### config.mk
export PLATFORM = ihp-sg13g2
export DESIGN_NAME = aes_inv_cipher_ctrl_flat
export DESIGN_NICKNAME = d
export VERILOG_FILES = /design/src/rtl/aes_inv_cipher_ctrl_pkg.sv /design/src/rtl/aes_inv_cipher_ctrl_if.sv /design/src/rtl/aes_inv_cipher_ctrl_round_cnt.sv /design/src/rtl/aes_inv_cipher_ctrl.sv /design/src/flat_wrapper.sv
export SDC_FILE = /design/constraint.sdc
export NUM_CORES = 1
export LEC_CHECK = 0
export BUFFER_PORTS_ARGS = -buffer_cell sg13g2_buf_2
export CAP_MARGIN = 20
export CORE_AREA = 20 20 83 86
export DETAILED_ROUTE_END_ITERATION = 12
export DIE_AREA = 0 0 103 106
export PLACE_DENSITY = 0.37
export SLEW_MARGIN = 10
export SYNTH_ARGS = -nofsm -noshare
export SYNTH_HDL_FRONTEND = slang
export SYNTH_SLANG_ARGS = --single-unit
### constraint.sdc
create_clock -name clk -period 1.2 [get_ports clk]
set_input_delay 0.06 -clock clk [delete_from_list [all_inputs] [get_ports clk]]
set_output_delay 0.06 -clock clk [all_outputs]
set_load 0.01 [all_outputs]
### src/rtl/aes_inv_cipher_ctrl_pkg.sv
// aes_inv_cipher_ctrl_pkg: shared states, round constants and key-index type for the AES-128 cipher controllers
package aes_inv_cipher_ctrl_pkg;
  localparam int NR = 10;
  localparam int CNT_W = 4;
  typedef logic [CNT_W-1:0] rk_idx_t;
  typedef enum logic [2:0] {IDLE, LOAD, ROUND, FINAL, HOLD} state_t;
endpackage

### src/rtl/aes_inv_cipher_ctrl_if.sv
// aes_inv_cipher_ctrl_if: handshake, key-status and datapath-control bundle of the inverse cipher controller
interface aes_inv_cipher_ctrl_if;
  import aes_inv_cipher_ctrl_pkg::*;
  logic keyReady;
  logic keyChange;
  logic inValid;
  logic inReady;
  logic outValid;
  logic outReady;
  rk_idx_t rkSel;
  logic selFirst;
  logic selLast;
  logic stateEn;
  logic busy;
  logic abort;
  modport master (
    input keyReady, keyChange, inValid, outReady,
    output inReady, outValid, rkSel, selFirst, selLast, stateEn, busy, abort
  );
  modport slave (
    output keyReady, keyChange, inValid, outReady,
    input inReady, outValid, rkSel, selFirst, selLast, stateEn, busy, abort
  );
endinterface

### src/rtl/aes_inv_cipher_ctrl_round_cnt.sv
// aes_inv_cipher_ctrl_round_cnt: loadable round-key down-counter that saturates at zero
module aes_inv_cipher_ctrl_round_cnt
  import aes_inv_cipher_ctrl_pkg::*;
(
  input  logic    clk,
  input  logic    reset,
  input  logic    clr,
  input  logic    load,
  input  logic    dec,
  output rk_idx_t cnt
);
  logic zero;
  assign zero = cnt == '0;
  // clear wins over load, decrement stops at zero so the key index never wraps
  always_ff @(posedge clk or posedge reset)
    if (reset) cnt <= '0;
    else if (clr) cnt <= '0;
    else if (load) cnt <= rk_idx_t'(NR);
    else if (dec && !zero) cnt <= cnt - 1'b1;
endmodule

### src/rtl/aes_inv_cipher_ctrl.sv
// aes_inv_cipher_ctrl: sequences one AES-128 decryption block through round keys rk10..rk0
module aes_inv_cipher_ctrl
  import aes_inv_cipher_ctrl_pkg::*;
(
  input logic clk,
  input logic reset,
  aes_inv_cipher_ctrl_if.master bus
);
  state_t state, state_nx;
  rk_idx_t cnt;
  logic hs, clr, dec, abort_q;
  assign bus.busy = state == LOAD || state == ROUND || state == FINAL;
  assign bus.inReady = bus.keyReady && !bus.keyChange && (state == IDLE || (state == HOLD && bus.outReady));
  assign bus.outValid = state == HOLD;
  assign bus.stateEn = bus.busy;
  assign bus.selFirst = state == LOAD;
  assign bus.selLast = state == FINAL;
  assign bus.rkSel = bus.busy ? cnt : '0;
  assign bus.abort = abort_q;
  assign hs = bus.inValid && bus.inReady;
  assign clr = bus.busy && bus.keyChange;
  assign dec = state == LOAD || state == ROUND;
  aes_inv_cipher_ctrl_round_cnt u_cnt (
    .clk(clk), .reset(reset), .clr(clr), .load(hs), .dec(dec), .cnt(cnt)
  );
  // state register
  always_ff @(posedge clk or posedge reset)
    if (reset) state <= IDLE;
    else state <= state_nx;
  // abort is a registered one-cycle pulse marking the discarded block
  always_ff @(posedge clk or posedge reset)
    if (reset) abort_q <= 1'b0;
    else abort_q <= clr;
  // next-state: key change aborts, a handshake always starts a new block
  always_comb begin
    state_nx = state;
    state_nx = clr ? IDLE :
               hs ? LOAD :
               state == LOAD ? ROUND :
               (state == ROUND && cnt == rk_idx_t'(1)) ? FINAL :
               state == FINAL ? HOLD :
               (state == HOLD && bus.outReady) ? IDLE : state;
  end
endmodule
### src/flat_wrapper.sv
// flat-port wrapper written by rule: the top's interface ports become plain ports
module aes_inv_cipher_ctrl_flat import aes_inv_cipher_ctrl_pkg::*;
  (clk, reset, bus_keyReady, bus_keyChange, bus_inValid, bus_outReady, bus_inReady, bus_outValid, bus_rkSel, bus_selFirst, bus_selLast, bus_stateEn, bus_busy, bus_abort);
  aes_inv_cipher_ctrl_if bus_i ();
  input logic clk;
  input logic reset;
  input wire logic [$bits(bus_i.keyReady)-1:0] bus_keyReady;
  input wire logic [$bits(bus_i.keyChange)-1:0] bus_keyChange;
  input wire logic [$bits(bus_i.inValid)-1:0] bus_inValid;
  input wire logic [$bits(bus_i.outReady)-1:0] bus_outReady;
  output wire logic [$bits(bus_i.inReady)-1:0] bus_inReady;
  output wire logic [$bits(bus_i.outValid)-1:0] bus_outValid;
  output wire logic [$bits(bus_i.rkSel)-1:0] bus_rkSel;
  output wire logic [$bits(bus_i.selFirst)-1:0] bus_selFirst;
  output wire logic [$bits(bus_i.selLast)-1:0] bus_selLast;
  output wire logic [$bits(bus_i.stateEn)-1:0] bus_stateEn;
  output wire logic [$bits(bus_i.busy)-1:0] bus_busy;
  output wire logic [$bits(bus_i.abort)-1:0] bus_abort;
  assign bus_i.keyReady = bus_keyReady;
  assign bus_i.keyChange = bus_keyChange;
  assign bus_i.inValid = bus_inValid;
  assign bus_i.outReady = bus_outReady;
  assign bus_inReady = bus_i.inReady;
  assign bus_outValid = bus_i.outValid;
  assign bus_rkSel = bus_i.rkSel;
  assign bus_selFirst = bus_i.selFirst;
  assign bus_selLast = bus_i.selLast;
  assign bus_stateEn = bus_i.stateEn;
  assign bus_busy = bus_i.busy;
  assign bus_abort = bus_i.abort;
  aes_inv_cipher_ctrl u_core (.clk(clk), .reset(reset), .bus(bus_i));
endmodule
---- Word level (Yosys, flattened, before mapping) ----
Index checks and enable logic that the tools add are counted.
W data, S select, Z words.
word-level totals
  bits in registers ....................... 8
  output and inout bits ................... 11
  word-level logic and storage cells ...... 35
cells by class
  add/sub/neg operators ................... 1
  equality and inequality tests ........... 5
  multiplexer cells ....................... 10
  reductions and logical operators ........ 16
operator list
  cell                   count
  $mux W3                6
  $mux W4                4
  $logic_and A1 B1 Y1    7
  $eq A3 B2 Y1 const B   2
  $reduce_bool A6 Y1     1
  $eq A4 B1 Y1 const B   1
  $logic_not A4 Y1       1
  $sub A4 B1 Y4 const B  1
  $eq A3 B1 Y1 const B   1
  $eq A3 B3 Y1 const B   1
  $logic_not A3 Y1       1
  $logic_or A1 B1 Y1     3
  $reduce_bool A3 Y1     1
  $logic_not A1 Y1       2

---- Longest topological paths before layout ----
Gate-level depths: netlist (run 1).
  depth in word-level cells ............... 8
  depth in mapped cells ................... 5
  gate-level depth less buffers ........... 4

---- By module ----
Synthesis (run 1) repeated with hierarchy kept, for this count alone.
unflattened totals
  cells, all modules ...................... 61
  area total of the unflattened synthesis .. 874.5 um^2
by module, submodules not included
  module                         times used  cells an instance  area each (um^2)  seq. area each (um^2)
  aes_inv_cipher_ctrl            1           39                 509.8             196.0
  aes_inv_cipher_ctrl_round_cnt  1           22                 364.7             196.0

---- Worst setup path after synthesis (run 1) ----
No wires, ideal clock.
  path type ............................... reg2reg
  start point ............................. reg u_core.state[1]
  end point ............................... reg u_core.u_cnt.cnt[3]
  setup time .............................. 0.138 ns
  arrival time ............................ 0.740 ns
  path slack .............................. 0.322 ns
  cell stages (with the launch flop) ...... 5
  path buffers ............................ 0
  cell sequence ........................... dfrbpq_1 nor2_2 and4_2 nand2_2 a221oi_1
between the ends
  longest elaborated chain between the ends .. 7
  elaborated cells between the ends (all ways) .. 16
ends and longest elaborated chain
  what                     line                                 text
  from (decl)              aes_inv_cipher_ctrl.sv:9             state_t state, state_nx;
  from (signal assigned)   aes_inv_cipher_ctrl.sv:29            else state <= state_nx;
  $eq A3 B3 Y1             aes_inv_cipher_ctrl.sv:13            assign bus.inReady = bus.keyReady && !bus.keyChange && (state == IDLE || (state == HOLD && bus.outReady));
  $logic_and A1 B1 Y1      aes_inv_cipher_ctrl.sv:13
  $logic_or A1 B1 Y1 (*)   aes_inv_cipher_ctrl.sv:13
  $logic_and A1 B1 Y1 (*)  aes_inv_cipher_ctrl.sv:13
  named net bus_inReady    flat_wrapper.sv:11                   output wire logic [$bits(bus_i.inReady)-1:0] bus_inReady;
  $logic_and A1 B1 Y1 (*)  aes_inv_cipher_ctrl.sv:20            assign hs = bus.inValid && bus.inReady;
  $mux W4                  aes_inv_cipher_ctrl_round_cnt.sv:18  else if (load) cnt <= rk_idx_t'(NR);
  $mux W4                  aes_inv_cipher_ctrl_round_cnt.sv:17  else if (clr) cnt <= '0;
  to (signal assigned)     aes_inv_cipher_ctrl_round_cnt.sv:18
  to (signal assigned)     aes_inv_cipher_ctrl_round_cnt.sv:19  else if (dec && !zero) cnt <= cnt - 1'b1;
  to (decl)                aes_inv_cipher_ctrl_round_cnt.sv:10  output rk_idx_t cnt
The timed path passes the listed nets; every way through them passes the cells marked *.
A chain may end at the register's enable or synchronous reset.

---- Worst setup path in the final report (run 1) ----
  start point ............................. reg u_core.state[1]
  end point ............................... reg u_core.u_cnt.cnt[3]
between the ends
  longest elaborated chain between the ends .. 7
  elaborated cells between the ends (all ways) .. 16
ends and longest elaborated chain
  what                 line
  $eq A3 B3 Y1         aes_inv_cipher_ctrl.sv:13
  $logic_and A1 B1 Y1  aes_inv_cipher_ctrl.sv:13
  $logic_or A1 B1 Y1   aes_inv_cipher_ctrl.sv:13
  $logic_and A1 B1 Y1  aes_inv_cipher_ctrl.sv:13
  $logic_and A1 B1 Y1  aes_inv_cipher_ctrl.sv:20
  $mux W4              aes_inv_cipher_ctrl_round_cnt.sv:18
  $mux W4              aes_inv_cipher_ctrl_round_cnt.sv:17
Parallel ways exist; a longest one is shown, timed or not.

==> impl_metrics.json, run 1 <==
{
  "core_um2": 3770,
  "crit_end": "u_core.u_cnt.cnt[3]$_DFFE_PP0P_",
  "postCtsSetupRepairBufs": 0,
  "fin_util": 0.272,
  "hold_buffers": 0,
  "clk_latency_ps": 160,
  "placedCellCount": 73,
  "synth_comb_area_leader": "simple AND/OR/NAND/NOR gates",
  "avgSynthCellArea_um2": 15.1,
  "cts_root_buf": "buf_2",
  "area_growth_pct": 19.2,
  "layout_common_cells": "buf_2, dfrbpq_1, inv_1",
  "io_pins": 17,
  "n_antenna_cell": 0,
  "cp.arrival_ps": 1010,
  "gp_congestion": 0.493,
  "finalSetupViolations": 0,
  "start_util": 0.228,
  "finalNetCount": 84,
  "firstDrtPassIters": 4,
  "routedWlPerCell_um": 24.4,
  "critPathMaxFanout": 7,
  "drv_fanout": 0,
  "cts_made_buffers": 3,
  "synth_compound_area_frac": 0.128,
  "r2r_end": "u_core.u_cnt.cnt[3]$_DFFE_PP0P_",
  "detail-route-antenna-nets": 0,
  "status": "completed",
  "drc": 0,
  "hold_viol_final": 0,
  "synth_area_um2": 862,
  "grt_pass1_vias": 504,
  "drive_gt1_frac": 0.289,
  "ys_seq_area_frac": 0.455,
  "leakage_nw": 172,
  "max-clock-path-buffers": 2,
  "min_from": "bus_keyChange",
  "dpl.hpwl_um": 1490,
  "muxShareOfSynthArea": 0.0632,
  "layout_commonest_cell": "buf_2",
  "post-route-period-util": 0.824,
  "cp-start-kind": "register",
  "ff2ff_setup_slack_ps": 210,
  "pwr-share-seq": 0.727,
  "max-vdd-ir-drop_uv": 1310,
  "post_drt_via_cell_ratio": 5.71,
  "synth.net_count": 63,
  "synth-xor-area-share": 0.0168,
  "pwr-share-comb": 0.047,
  "hold_class": "input pin to register",
  "worstPathRequired_ps": 1220,
  "antenna_found_initial": 0,
  "portBuffers": 16,
  "ys.warnings.count": 1,
  "drtIter0Drc": 43,
  "vias": 434,
  "clock_skew_ps": 6.62,
  "r2r.worst_path.cells": 4,
  "fin_setup_tns_ps": 0,
  "row_count": 16,
  "critPathCaptureType": "register",
  "overflow": 0,
  "nFillCells": 277,
  "power_switching_mw": 0.0766,
  "finalMaxSlewViolations": 0,
  "slew_headroom": 0.902,
  "totalWireLength_um": 1860,
  "track_usage": 0.0271,
  "tightest_slew_ps": 245,
  "fin_area_um2": 1030,
  "p_total_mw": 0.486,
  "crit_path_start": "u_core.state[1]$_DFFE_PP0P_",
  "synth-simple-area-share": 0.267,
  "period_minus_slack_ps": 989,
  "clkSinkCount": 8,
  "grt_pass1_wl_um": 3100,
  "ctsResizeCount": 0,
  "worst-setup-path-type": "register to register",
  "hold-worst-slack_ps": 76.6,
  "clkPwrFrac": 0.226,
  "pwr_density_cell_nw_per_um2": 474,
  "grt_max_degree": 9,
  "die_y_um": 106,
  "setup_ws_ps": 211,
  "yosysUniqueCellTypes": 21,
  "syn_inst": 57,
  "rsz0062_at_grt": "false",
  "max_freq_mhz": 1010,
  "dp_slack_ps": 204,
  "switching_share": 0.158,
  "maxCapViolCount": 0,
  "dieArea_um2": 10900,
  "r2r-start": "u_core.state[1]$_DFFE_PP0P_",
  "tap_cells": 0,
  "cts_tree": "done",
  "path_clk_slew_ps": 60,
  "die_width_um": 103,
  "final_cells": 76,
  "htreeDepth": 1,
  "intPower_mw": 0.410,
  "placed_cell_area_um2": 1000,
  "synth-seq-cells": 8
}
==> sequential cells by signal, indices dropped and copies added, names as in the netlist <==
name,count
u_core.bus.abort,1
u_core.state,3
u_core.u_cnt.cnt,4
==> cell type report <==
| class | count | area (µm²) | area share |
|---|---|---|---|
| multi-input cells | 40 | 410 | 0.399 |
| flip-flops and latches | 8 | 392 | 0.382 |
| inverters | 7 | 38.1 | 0.0371 |
| repair buffers | 18 | 160 | 0.155 |
| clock buffers | 3 | 27.2 | 0.0265 |
==> power by group through the flow <==
| stage | Combinational [mW] | Clock [mW] | Sequential [mW] |
|---|---|---|---|
| floorplan | 0.0129 | 0 | 0.358 |
| global placement | 0.0238 | 0 | 0.358 |
| detailed placement | 0.0228 | 0 | 0.358 |
| CTS | 0.0232 | 0.114 | 0.353 |
| global route | 0.0267 | 0.124 | 0.353 |
| finish | 0.0229 | 0.110 | 0.353 |
==> critical path, cell delays in order (launching register included) <==
cell and delay (ps):
dfrbpq_1 240, nor2_2 150, and4_2 230, nand2_2 80
a221oi_1 160
==> worst min-delay path by stage <==
stage,end,slack [ps],depth (start not counted)
after global routing,u_core.state[1]$_DFFE_PP0P_,80,2
after global placement,u_core.state[1]$_DFFE_PP0P_,230,2
final,u_core.state[1]$_DFFE_PP0P_,80,2
after floorplan,u_core.state[1]$_DFFE_PP0P_,140,1
after detailed placement,u_core.state[1]$_DFFE_PP0P_,240,2
after CTS,u_core.state[1]$_DFFE_PP0P_,70,2
==> cell families (layout without fill, tap and decap cells) <==
kind of cell           after synthesis  count (layout)
AO/OA/AOI/OAI                       11              11
XOR/XNOR                             1               1
buffers and inverters                9              28
flip-flops                           8               8
multiplexers                         3               3
AND/OR/NAND/NOR                     25              25
==> synthesized netlist by cell type <==
master    n  area share
nand3_1   1       0.011
a21oi_1   5       0.053
xor2_1    1       0.017
mux2_1    3       0.063
a221oi_1  1       0.017
nand2b_1  1       0.011
and2_1    6       0.063
nor3_1    6       0.063
buf_4     1       0.017
dfrbpq_1  8        0.45
and4_2    1       0.019
nand2_1   2       0.017
nor2_1    5       0.042
a22oi_1   1       0.013
a21o_1    1       0.015
nand2_2   1       0.013
nor2_2    1       0.013
and4_1    1       0.017
inv_1     7       0.044
buf_1     1      0.0084
o21ai_1   3       0.032
==> layer usage <==
metal | GRT usage | vias to the layer above | wire (µm)
Metal5 | 0 | - | 0
Metal4 | 0 | 0 | 6
Metal3 | 0.0481 | 2 | 885
Metal2 | 0.0621 | 193 | 965
Metal1 | - | 239 | -
Note: power is estimated with default switching activity, not from simulation.
==> inputs of run 2 (changes only) <==
- PLACE_DENSITY: 0.37 -> 0.39
- clock period: 1.2 -> 0.9 ns (I/O delays scaled with it)
==> run 2 against run 1 <==
Total power up 34%. Die area unchanged. Design area rose by 5.8%. Largest cell class unchanged.
==> impl_metrics.json, run 2 (same netlist as run 1, synthesis figures left out) <==
{
  "cp-start-kind": "register",
  "period_minus_slack_ps": 870,
  "p_total_mw": 0.650,
  "cts_root_buf": "buf_2",
  "power_switching_mw": 0.100,
  "dr_wl_metal4_um": 19,
  "crit_path_start": "u_core.state[0]$_DFFE_PP0P_",
  "start_util": 0.228,
  "r2r-start": "u_core.state[0]$_DFFE_PP0P_",
  "r2r.worst_path.cells": 4,
  "tightest_slew_ps": 236,
  "core_um2": 3770,
  "metal3_length_um": 880,
  "antenna_found_initial": 0,
  "portBuffers": 16,
  "cts_made_buffers": 3,
  "nFillCells": 269,
  "hold_depth": 2,
  "pwr_density_cell_nw_per_um2": 598,
  "post-route-period-util": 0.966,
  "post_drt_via_cell_ratio": 5.90,
  "routedWlPerCell_um": 23.4,
  "cts_tree": "done",
  "setup_ws_ps": 30.5,
  "largest_reg_flops": 4,
  "maxCapViolCount": 0,
  "slew_headroom": 0.906,
  "path_clk_slew_ps": 50,
  "htreeDepth": 1,
  "leakage_nw": 171,
  "drive_gt1_frac": 0.341,
  "max_freq_mhz": 1150,
  "critPathMaxFanout": 5,
  "area_growth_pct": 26.1,
  "layout_commonest_cell": "buf_2",
  "grt_max_degree": 9,
  "detail-route-antenna-nets": 0,
  "n_antenna_cell": 0,
  "hold_class": "input pin to register",
  "status": "completed",
  "clock_skew_ps": 1.10,
  "gp_congestion": 0.485,
  "io_pins": 17,
  "track_usage": 0.0265,
  "cp.arrival_ps": 900,
  "row_count": 16,
  "finalNetCount": 90,
  "clk_latency_ps": 150,
  "pwr-share-seq": 0.728,
  "overflow": 0,
  "switching_share": 0.154,
  "totalWireLength_um": 1920,
  "rsz0062_at_grt": "true",
  "vias": 484,
  "drv_fanout": 0,
  "clkPwrFrac": 0.221,
  "hold_buffers": 0,
  "top_register": "u_core.u_cnt.cnt",
  "metal2Wirelength_um": 1020,
  "seqCellArea_um2": 396,
  "ff2ff_setup_slack_ps": 30,
  "pwr-share-comb": 0.051,
  "tap_cells": 0,
  "intPower_mw": 0.549,
  "dp_slack_ps": -4.00,
  "die_width_um": 103,
  "multi_input_area_um2": 419,
  "die_y_um": 106,
  "dieArea_um2": 10900,
  "grt_pass1_wl_um": 3020,
  "worst-setup-path-type": "register to register",
  "critPathCaptureType": "register",
  "max-vdd-ir-drop_uv": 2190,
  "firstDrtPassIters": 4,
  "dpl.hpwl_um": 1530,
  "clkSinkCount": 8,
  "worstPathRequired_ps": 930,
  "top_layer_used": "Metal4",
  "hold_viol_final": 0,
  "min_from": "bus_keyChange",
  "drc": 0,
  "finalSetupViolations": 0,
  "layout_common_cells": "buf_2, inv_1",
  "grt_pass1_vias": 506,
  "finalMaxSlewViolations": 0,
  "drtIter0Drc": 40,
  "max-clock-path-buffers": 2
}
-- run 2: cell type report --
| class | instances | share of cell area |
|---|---|---|
| clock buffers | 3 | 0.0250 |
| flip-flops and latches | 8 | 0.364 |
| repair buffers | 24 | 0.190 |
| inverters | 7 | 0.0351 |
| multi-input cells | 40 | 0.386 |
-- run 2: path summary, 6_finish.rpt --
| path | endpoint |
|---|---|
| hold / removal | u_core.state[1]$_DFFE_PP0P_ |
| setup / recovery | u_core.u_cnt.cnt[1]$_DFFE_PP0P_ |
| setup reg to reg | u_core.u_cnt.cnt[1]$_DFFE_PP0P_ |
| max in group asynchronous | u_core.u_cnt.cnt[2]$_DFFE_PP0P_ |
| hold reg to reg | u_core.u_cnt.cnt[3]$_DFFE_PP0P_ |
| min in group asynchronous | u_core.state[1]$_DFFE_PP0P_ |
-- run 2: what timing repair did --
action                                  in CTS  in global routing
gates cloned                                 0                  0
endpoints found under the hold margin        0                  0
gates resized for setup                      3                  1
endpoints found under the setup margin       4                  4
pin swaps                                    1                  4
setup buffers                                0                  2
-- run 2: through the flow --
step                      TNS (ps)   util  cell area, µm²  hold slack [ps]  std cells
final                            0  0.288            1090             48.8         82
after global routing         -15.8  0.288            1090             45.7         82
after CTS                        0  0.283            1070             47.7         80
after detailed placement     -4.00  0.274            1030              215         77
after global placement       -18.6  0.274            1030              220         77
after floorplan                  0      -             862              126         57
-- run 2: layer usage --
| layer | global-route usage | vias up |
|---|---|---|
| Metal5 | 0 | - |
| Metal4 | 0 | 0 |
| Metal3 | 0.0458 | 10 |
| Metal2 | 0.0625 | 225 |
| Metal1 | - | 249 |
-- run 2: critical path: stages (launching register included) --
cell	delay [ps]
dfrbpq_2	220
xor2_1	160
and2_1	140
mux2_1	170
a21oi_2	60
-- run 2: power groups by stage --
stage | combinational (mW) | sequential (mW) | clock (mW)
final | 0.0332 | 0.473 | 0.143
after global routing | 0.0376 | 0.473 | 0.162
after CTS | 0.0312 | 0.473 | 0.147
after detailed placement | 0.0309 | 0.478 | 0
after global placement | 0.0323 | 0.478 | 0
after floorplan | 0.0172 | 0.477 | 0
==> inputs of run 3 (changes only) <==
- SETUP_SLACK_MARGIN: unset -> 0.05
==> run 3 against run 2 <==
Highest routed layer is now Metal3. Fmax up 0.77%. Clock power grew 12%. Critical endpoint unchanged. Cell count rose by 11%. Total power is 2.9% higher. Hold slack got worse by 4.5 ps. Design area is 8.8% higher. Via count is 2.9% lower.
==> impl_metrics.json, run 3 (same netlist as run 1, synthesis figures left out) <==
{
  "switching_share": 0.158,
  "pwr_density_cell_nw_per_um2": 565,
  "leakage_nw": 163,
  "clkSinkCount": 8,
  "rsz0062_at_grt": "true",
  "r2r_end": "u_core.u_cnt.cnt[1]$_DFFE_PP0P_",
  "nFillCells": 276,
  "path_clk_slew_ps": 50,
  "metal2Wirelength_um": 1140,
  "cts_made_buffers": 3,
  "hold_viol_final": 0,
  "slew_headroom": 0.905,
  "p_total_mw": 0.668,
  "crit_family": "flip-flops",
  "r2r-start": "u_core.state[0]$_DFFE_PP0P_",
  "firstDrtPassIters": 4,
  "cp.arrival_ps": 900,
  "finalNetCount": 98,
  "ff2ff_setup_slack_ps": 40,
  "drive_gt1_frac": 0.374,
  "cts_root_buf": "buf_2",
  "cts_tree": "done",
  "worst-path-stages": 4,
  "placed_cell_area_um2": 1050,
  "worst-setup-path-type": "register to register",
  "critPathMaxFanout": 4,
  "metal3_length_um": 943,
  "crit_path_max_incr_delay_ps": 210,
  "timing.critical_path.buf_inv": 0,
  "path_cells": "xor2_1 > and2_1 > mux2_1 > a21oi_2",
  "start_util": 0.228,
  "period_minus_slack_ps": 863,
  "clk_latency_ps": 150,
  "row_count": 16,
  "cp-start-kind": "register",
  "worstPathRequired_ps": 940,
  "clock_skew_ps": 1.36,
  "routedWlPerCell_um": 22.9,
  "max-clock-path-buffers": 2,
  "placedCellCount": 79,
  "largest_reg_flops": 4,
  "io_pins": 17,
  "post-route-period-util": 0.959,
  "area_growth_pct": 37.3,
  "critPathCaptureType": "register",
  "antenna_found_initial": 0,
  "status": "completed",
  "grt_pass1_vias": 497,
  "grt_pass1_wl_um": 3080,
  "gp_congestion": 0.503,
  "fin_setup_tns_ps": 0,
  "portBuffers": 16,
  "power_switching_mw": 0.106,
  "totalWireLength_um": 2090,
  "crit_end": "u_core.u_cnt.cnt[1]$_DFFE_PP0P_",
  "post_drt_via_cell_ratio": 5.16,
  "hold_buffers": 0,
  "n_antenna_cell": 0,
  "vias": 470,
  "overflow": 0,
  "hold-worst-slack_ps": 44.3,
  "intPower_mw": 0.562,
  "track_usage": 0.0268,
  "layout_commonest_cell": "buf_2",
  "tap_cells": 0,
  "crit_path_top_delay_cell": "dfrbpq_2",
  "max_freq_mhz": 1160,
  "tightest_slew_ps": 238,
  "drc": 0,
  "finalSetupViolations": 0,
  "drv_fanout": 0,
  "dpl.hpwl_um": 1640,
  "drtIter0Drc": 37,
  "max-vdd-ir-drop_uv": 2070,
  "final_cells": 91,
  "clkPwrFrac": 0.240,
  "fin_area_um2": 1180,
  "top_register": "u_core.u_cnt.cnt",
  "grt_max_degree": 9,
  "hold_class": "input pin to register",
  "dr_wl_metal4_um": 0,
  "r2r.worst_path.cells": 4,
  "die_y_um": 106,
  "core_um2": 3770,
  "detail-route-antenna-nets": 0,
  "htreeDepth": 1,
  "crit_path_start": "u_core.state[0]$_DFFE_PP0P_",
  "maxCapViolCount": 0,
  "finalMaxSlewViolations": 0,
  "die_width_um": 103,
  "pwr-share-comb": 0.053,
  "layout_common_cells": "buf_2, buf_1, inv_1, and2_1, dfrbpq_1",
  "pwr-share-seq": 0.707,
  "dieArea_um2": 10900
}
run 3: cell count changes in the layout (fill, tap and decap cells not counted):
cell,delta
a21oi_1,-1
a21oi_2,+1
buf_1,+9
dfrbpq_1,-1
dfrbpq_2,+1
inv_1,-1
inv_2,+1
nor3_1,-3
nor3_2,+3
run 3: layout make-up:
type / count / area [µm²] / area share
Inverter: 7 / 39.9 / 0.0337
Multi-Input combinational cell: 40 / 446 / 0.377
Clock buffer: 4 / 34.5 / 0.0291
Sequential cell: 8 / 397 / 0.336
Timing Repair Buffer: 32 / 265 / 0.224
run 3: timing repair:
action	4_1_cts	5_1_grt
setup buffers	4	4
endpoints found under the setup margin	10	12
gates resized for setup	4	7
pin swaps	6	3
run 3: how the worst min path moves through the flow:
stage                  start                          end  slack [ps]  cells after the start
2_1_floorplan  bus_keyChange  u_core.state[1]$_DFFE_PP0P_         130                      1
3_3_place_gp   bus_keyChange  u_core.state[1]$_DFFE_PP0P_         220                      2
3_5_place_dp   bus_keyChange  u_core.state[1]$_DFFE_PP0P_         210                      2
4_1_cts        bus_keyChange  u_core.state[1]$_DFFE_PP0P_          50                      2
5_1_grt        bus_keyChange  u_core.state[1]$_DFFE_PP0P_          40                      2
6_report       bus_keyChange  u_core.state[1]$_DFFE_PP0P_          40                      2
run 3: metrics by stage:
stage	worst slack, ps	utilization
2_1_floorplan	58.7	-
3_3_place_gp	0.981	0.277
3_5_place_dp	-8.37	0.277
4_1_cts	47.0	0.297
5_1_grt	-6.04	0.313
6_report	37.1	0.313
run 3: metal layers:
metal | vias to the layer above | share of wire | global-route usage
Metal5 | - | 0 | 0
Metal4 | 0 | 0 | 0
Metal3 | 0 | 0.45 | 0.0474
Metal2 | 204 | 0.55 | 0.0616
Metal1 | 266 | - | -
run 3: power by group through the flow:
stage	Sequential, mW	Clock (mW)	Combinational, mW
CTS	0.472	0.163	0.0333
floorplan	0.477	0	0.0172
detailed placement	0.478	0	0.0303
global route	0.472	0.180	0.0390
finish	0.473	0.160	0.0353
global placement	0.478	0	0.0316
